### src/rtl/cache_arbiter.sv
// Round-robin arbiter that shares one line-granular memory port between an
// I-cache (reads only) and a D-cache (reads and writebacks).
module cache_arbiter #(
  parameter int LINE_WIDTH = 256,
  parameter int ADDR_WIDTH = 32
) (
  input  logic                  clk,
  input  logic                  rst,

  input  logic                  i_pmem_read,
  input  logic [ADDR_WIDTH-1:0] i_pmem_address,
  output logic [LINE_WIDTH-1:0] i_pmem_rdata,
  output logic                  i_pmem_resp,

  input  logic                  d_pmem_read,
  input  logic                  d_pmem_write,
  input  logic [ADDR_WIDTH-1:0] d_pmem_address,
  input  logic [LINE_WIDTH-1:0] d_pmem_wdata,
  output logic [LINE_WIDTH-1:0] d_pmem_rdata,
  output logic                  d_pmem_resp,

  output logic                  pmem_read,
  output logic                  pmem_write,
  output logic [ADDR_WIDTH-1:0] pmem_address,
  output logic [LINE_WIDTH-1:0] pmem_wdata,
  input  logic [LINE_WIDTH-1:0] pmem_rdata,
  input  logic                  pmem_resp
);

  typedef enum logic [1:0] {IDLE, SERVE_I, SERVE_D} state_e;
  typedef enum logic {GRANT_I, GRANT_D} grant_e;

  state_e                state;
  grant_e                last_grant;
  logic [ADDR_WIDTH-1:0] lat_addr;
  logic                  lat_write;
  logic [LINE_WIDTH-1:0] lat_wdata;

  logic i_req;
  logic d_req;
  logic grant_d;
  logic busy;

  assign i_req = i_pmem_read;
  assign d_req = d_pmem_read | d_pmem_write;
  // D wins when it is alone, or on a tie when I had the previous grant.
  assign grant_d = d_req && (!i_req || (last_grant == GRANT_I));

  // NOTE: sequential state uses non-blocking assignments so every register
  // samples pre-edge values; blocking here would create order-dependent races.
  always_ff @(posedge clk or posedge rst) begin
    if (rst) begin
      state      <= IDLE;
      last_grant <= GRANT_I;
      lat_addr   <= '0;
      lat_write  <= 1'b0;
      lat_wdata  <= '0;
    end else begin
      case (state)
        IDLE: begin
          if (grant_d) begin
            state      <= SERVE_D;
            last_grant <= GRANT_D;
            lat_addr   <= d_pmem_address;
            lat_write  <= d_pmem_write;  // read+write together is a write
            lat_wdata  <= d_pmem_wdata;
          end else if (i_req) begin
            state      <= SERVE_I;
            last_grant <= GRANT_I;
            lat_addr   <= i_pmem_address;
            lat_write  <= 1'b0;
            lat_wdata  <= '0;
          end
        end
        SERVE_I, SERVE_D: begin
          if (pmem_resp) state <= IDLE;
        end
        default: state <= IDLE;
      endcase
    end
  end

  // Memory-side outputs depend only on the latched transaction.
  assign busy         = (state != IDLE);
  assign pmem_read    = busy && !lat_write;
  assign pmem_write   = busy && lat_write;
  assign pmem_address = busy ? lat_addr : '0;
  assign pmem_wdata   = (busy && lat_write) ? lat_wdata : '0;

  // Completion is forwarded in the same cycle as pmem_resp.
  assign i_pmem_resp  = (state == SERVE_I) && pmem_resp;
  assign d_pmem_resp  = (state == SERVE_D) && pmem_resp;
  assign i_pmem_rdata = (state == SERVE_I) ? pmem_rdata : '0;
  assign d_pmem_rdata = (state == SERVE_D) ? pmem_rdata : '0;

endmodule

### config.mk
export PLATFORM = asap7
export DESIGN_NAME = cache_arbiter
export DESIGN_NICKNAME = d
export VERILOG_FILES = /design/src/rtl/cache_arbiter.sv
export SDC_FILE = /design/constraint.sdc
export NUM_CORES = 1
export LEC_CHECK = 0
export BUFFER_PORTS_ARGS = -buffer_cell BUFx2_ASAP7_75t_R
export CELL_PAD_IN_SITES_DETAIL_PLACEMENT = 0
export CELL_PAD_IN_SITES_GLOBAL_PLACEMENT = 1
export CORE_AREA = 1 1 46.6 46.8
export CORNER = BC
export DETAILED_ROUTE_END_ITERATION = 8
export DIE_AREA = 0 0 47.6 47.8
export PLACE_DENSITY_LB_ADDON = 0.25
export SYNTH_ARGS = -nofsm -noshare
export SYNTH_HDL_FRONTEND = slang
export SYNTH_SLANG_ARGS = --single-unit
### constraint.sdc
# times in ps, capacitances in fF
create_clock -name clk -period 980 [get_ports clk]
set_clock_uncertainty 15 [all_clocks]
set_input_delay 196 -clock clk [delete_from_list [all_inputs] [get_ports clk]]
set_output_delay 196 -clock clk [all_outputs]
set_load 5 [all_outputs]
==> results of run 1 <==
==> final timing paths <==
path / start / end / depth (start not counted)
max in group asynchronous: rst / lat_addr[13] / 3
min in group asynchronous: rst / lat_wdata[130] / 2
max reg2reg: state[1] / lat_wdata[174] / 5
min reg2reg: lat_wdata[45] / lat_wdata[45] / 2
max: state[1] / pmem_wdata[86] / 5
min: lat_wdata[45] / lat_wdata[45] / 2
==> per-stage QoR <==
| stage | instances | setup WS, ps |
|---|---|---|
| 2_1_floorplan | 2297 | 212 |
| 3_3_place_gp | 3884 | 417 |
| 3_5_place_dp | 3884 | 419 |
| 4_1_cts | 3918 | 334 |
| 5_1_grt | 3922 | 295 |
| 6_report | 3922 | 309 |
==> layout make-up <==
cell class | instances | area (um^2)
Sequential cell | 292 | 111
Inverter | 262 | 11.5
Clock inverter | 10 | 1.74
Tap cell | 423 | 12.3
Tie cell | 292 | 12.8
Multi-Input combinational cell | 1200 | 114
Timing Repair Buffer | 1419 | 106
Clock buffer | 24 | 9.05
Fill cell | 9355 | 1700
==> power by group <==
group	switching [mW]	internal (mW)
clock network	0.192	0.286
registers	0.0732	0.708
logic	1.62	0.904
total	1.88	1.90
==> kinds of logic (layout without fill, tap and decap cells) <==
kind of cell    count (synthesis)  in the layout  synth area share
buf+inv                       513           1715             0.124
other cells                     1            292          0.000170
compound gates                360            360             0.158
simple gates                  840            840             0.287
flops                         292            292             0.431
==> sequential cells by signal, indices dropped and copies added (netlist names) <==
register / cells
last_grant: 1
lat_addr: 32
lat_wdata: 256
lat_write: 1
state: 2
==> worst max-delay path: stages, from the launching register on <==
cell and delay, ps:
DFFASRHQNx1 56, AND2x4 37, NOR2x2 58, BUFx6f 39, AND2x2 49, BUFx2 21
==> per-layer routing <==
metal	GRT usage	wire length [um]	vias up
M5	0.0446	1730	29
M6	0.00451	99	10
M3	0.148	6990	2827
M1	-	-	9607
M4	0.0851	3490	943
M2	0.202	7050	16211
M7	0.00183	48	-
==> cells in the final DEF (no fill, tap or decap), types with 6 or more instances in the layout <==
cell            n
BUFx16f         7
BUFx2        1386
NOR2x1         33
AND3x1        514
BUFx24         17
INVx3           6
OA21x2         33
OA211x2        34
BUFx3          17
NAND2x1        33
AO21x1         33
AND2x2        256
INVx1         259
BUFx6f         13
TIEHIx1       292
DFFASRHQNx1   292
AO32x1        257
==> impl_metrics.yaml, run 1 <==
floorplanning:
  dieArea_um2: 2280
  row_count: 169
  ios: 1386
  start_util: 0.124
  fp.dieH_um: 47.8
  core_area_um2: 2080
  die_w_um: 47.6
cells_and_area:
  diodes: 0
  fin_nets: 4069
  final_util: 0.182
  area_delta_synth_final_pct: 47.3
  final_area_um2: 378
  drive_above_1_share: 0.509
clocking:
  tritoncts: "done"
  clock-root-buffer: "BUFx16f"
  cts_sinks: 292
  clk_path_buf_depth: 3
  numCtsBuffers: 20
  clk_pin_slew_worst_paths_ps: 13
  post-cts-setup-buffers: 0
  hold_buffers: 0
  clock_latency_ps: 66
  cts_resized: 0
  h-tree-depth: 1
sta:
  hold_ws_ps: 31.4
  tightest_slew_ps: 316
  post-route-min-period_ps: 671
  min_period_over_period: 0.685
  fmax_mhz: 1490
  setup_viol: 0
  tns_ps: 0
  hold_viol_final: 0
  relSlewSlack: 0.0116
  drv_slew: 0
  rsz0062_at_grt: "no"
drt:
  drt_iter0_markers: 895
  avgRoutedWirePerCell_um: 4.95
  dr.pass1.iters: 4
  via_per_inst: 7.55
  vias: 29627
  route.detailed.drc: 0
  drtAntennaViolNets: 0
  drt_wl_total_mm: 19.4
yosys:
  syn_area_um2: 257
  async_flop_share: 1.00
  synth_cell_types: 19
  seq_area_frac_synth: 0.431
  synth_ff_type: "DFFASRHQNx1"
  synth_common_cells: "AND3x1 (514), DFFASRHQNx1 (292), INVx1 (262)"
  synthCells: 2006
  synth.most_common_cell: "AND3x1"
  ys_ff_latch: 292
  yosysWarnings: 1
  syn_area_per_cell_um2: 0.128
  yosysTopAreaCellShare: 0.431
  netlist_top_cells_area: "DFFASRHQNx1 (43%), AND3x1 (18%), AO32x1 (12%)"
  yosysTopAreaCell: "DFFASRHQNx1"
placement:
  portBuffers: 1385
  place_congestion: 0.701
  dp_hpwl_mm: 16.2
  place_area_um2: 366
global_routing:
  grt_pass1_wl_mm: 24.1
  grt_pass1_vias: 25035
  grt_max_degree: 158
  grt_overflow: 0
  track_usage: 0.0960
power:
  power.density_nw_per_um2: 10000
  peakVddDrop_v: 0.00283
  finalPower_mw: 3.78
  power.leakage_nw: 200
min_path:
  hp-class: "reg -> reg"
job:
  drv_cap: 0
critical_path:
  critical_path.max_fanout: 109
  critical_path_class: "reg -> out"
  r2r_slack_ps: 522
  endpoint_kind: "primary output"
  worstPathArrival_ps: 460
  critPathLaunchType: "register"
  critPathRequiredTime_ps: 769
outcome:
  status: "finished clean"
Note: power is estimated with default switching activity, not from simulation.
==> inputs of run 2 (changes only) <==
clock period = 650 ps   (was 980 ps; I/O delays follow)
==> run 2 against run 1 <==
Via count decreased by 0.11%. Worst setup slack got worse by 190 ps. Register-to-register slack got worse by 330 ps. Routed wire length increased by 1.2%. Combinational power increased by 51%. Clock power increased by 55%.
==> impl_metrics.yaml, run 2 (synthesized netlist as in run 1, its figures left out) <==
sta:
  final.setup.worst_slack_ps: 121
  relSlewSlack: 0.173
  drv_slew: 0
  min_period_over_period: 0.814
  setup_viol: 0
  post-route-min-period_ps: 529
  hold_viol_final: 0
  tightest_slew_ps: 265
  hold_ws_ps: 31.3
  fmax_mhz: 1890
  tns_ps: 0
  rsz0062_at_grt: "no"
cells_and_area:
  top_regs: "lat_wdata: 256 flops, lat_addr: 32 flops, state: 2 flops"
  layout_commonest_cell: "BUFx2"
  final_cell_mix: "BUFx2 (1389), AND3x1 (514), DFFASRHQNx1 (292), TIEHIx1 (292), INVx1 (259)"
  fin_nets: 4088
  nFillCells: 9408
  area_delta_synth_final_pct: 48.1
  largest_register_ffs: 256
  final_util: 0.183
  drive_above_1_share: 0.512
  final-seq-area_um2: 111
  multiInputGateArea_um2: 114
  final_area_um2: 380
  diodes: 0
  layoutNonFillerInstCount: 3942
  regMostFlops: "lat_wdata"
outcome:
  status: "finished clean"
placement:
  place_area_um2: 368
  dp_hpwl_mm: 16.3
  portBuffers: 1385
  detailedPlace.worstSlack_ps: 202
  place_inst: 3902
  place_congestion: 0.735
power:
  power.density_nw_per_um2: 15100
  switching_share: 0.499
  p_seq_frac: 0.206
  peakVddDrop_v: 0.00293
  combPwrFrac: 0.664
  switchingPower_mw: 2.85
  finalPower_mw: 5.72
  clkPwrFrac: 0.130
  power.leakage_nw: 202
  p_int_mw: 2.87
clocking:
  hold_buffers: 0
  cts_resized: 0
  h-tree-depth: 1
  clk_pin_slew_worst_paths_ps: 17
  clk_path_buf_depth: 3
  tritoncts: "done"
  clock_latency_ps: 67
  post-cts-setup-buffers: 0
  cts_sinks: 292
  clock-root-buffer: "BUFx16f"
  numCtsBuffers: 20
global_routing:
  grt_pass1_vias: 25188
  grt_overflow: 0
  track_usage: 0.0971
  grt_max_degree: 145
  grt_pass1_wl_mm: 24.4
drt:
  via_per_inst: 7.51
  dr_wl_m4_mm: 3.84
  m3_length_mm: 7.02
  m2_length_mm: 6.90
  drt_iter0_markers: 750
  dr.pass1.iters: 5
  vias: 29595
  route.detailed.drc: 0
  drt_wl_total_mm: 19.6
  avgRoutedWirePerCell_um: 4.98
  drtAntennaViolNets: 0
critical_path:
  r2r_slack_ps: 190
  critPathLaunchType: "register"
  cp_top_family: "simple AND/OR/NAND/NOR gates"
  worstPathArrival_ps: 384
  crit_buf_inv: 2
  endpoint_kind: "primary output"
  critPathRequiredTime_ps: 505
  path_cells: "AND2x4 > NOR2x2 > BUFx6f > AND2x2 > BUFx2"
  cpPeakStageDelay_ps: 74
  critical_path_class: "reg -> out"
  slowest_stage: "DFFASRHQNx1"
  critical_path.max_fanout: 82
floorplanning:
  fp.dieH_um: 47.8
  row_count: 169
  dieArea_um2: 2280
  die_w_um: 47.6
  core_area_um2: 2080
  ios: 1386
  start_util: 0.124
job:
  drv_cap: 0
min_path:
  hp-class: "reg -> reg"
run 2: changes by cell type in the layout (fill, tap and decap cells not counted), sizes merged:
cell,delta
BUF,+24
CKINVDC,-1
INV,-3
run 2: final cells by class:
class,instances,share of cell area
multi-input cells,1200,0.300
flip-flops and latches,292,0.291
repair buffers,1438,0.283
tie cells,292,0.0336
well taps,423,0.0324
inverters,262,0.0305
clock buffers,29,0.0255
clock inverters,6,0.00318
run 2: worst min-delay path, delay by kind of cell, from the launching register on:
family,cells,cell delay (ps)
AOI/OAI and AO/OA,1,14
DFF,1,39
buffers and inverters,1,7
run 2: routing by layer:
layer | GRT usage | vias to the layer above | share of wire
M7 | 0 | - | 0.00020
M6 | 0.00273 | 2 | 0.0041
M5 | 0.0467 | 54 | 0.091
M4 | 0.0966 | 1004 | 0.20
M3 | 0.148 | 2957 | 0.36
M2 | 0.197 | 15932 | 0.35
M1 | - | 9646 | -
run 2: power groups by stage:
stage               registers, mW  clock network, mW  logic [mW]
finish                       1.18              0.743        3.80
global route                 1.19              0.783        3.96
CTS                          1.18              0.764        3.80
detailed placement           1.20                  0        3.79
global placement             1.20                  0        3.81
floorplan                    1.19                  0        2.83
run 2: worst paths after layout:
kind,startpoint,endpoint,depth (start not counted)
min reg2reg,lat_wdata[244],lat_wdata[244],2
max in group asynchronous,rst,lat_wdata[225],4
max,state[1],pmem_wdata[194],5
min in group asynchronous,rst,lat_wdata[105],2
min,lat_wdata[244],lat_wdata[244],2
max reg2reg,state[1],lat_addr[25],6
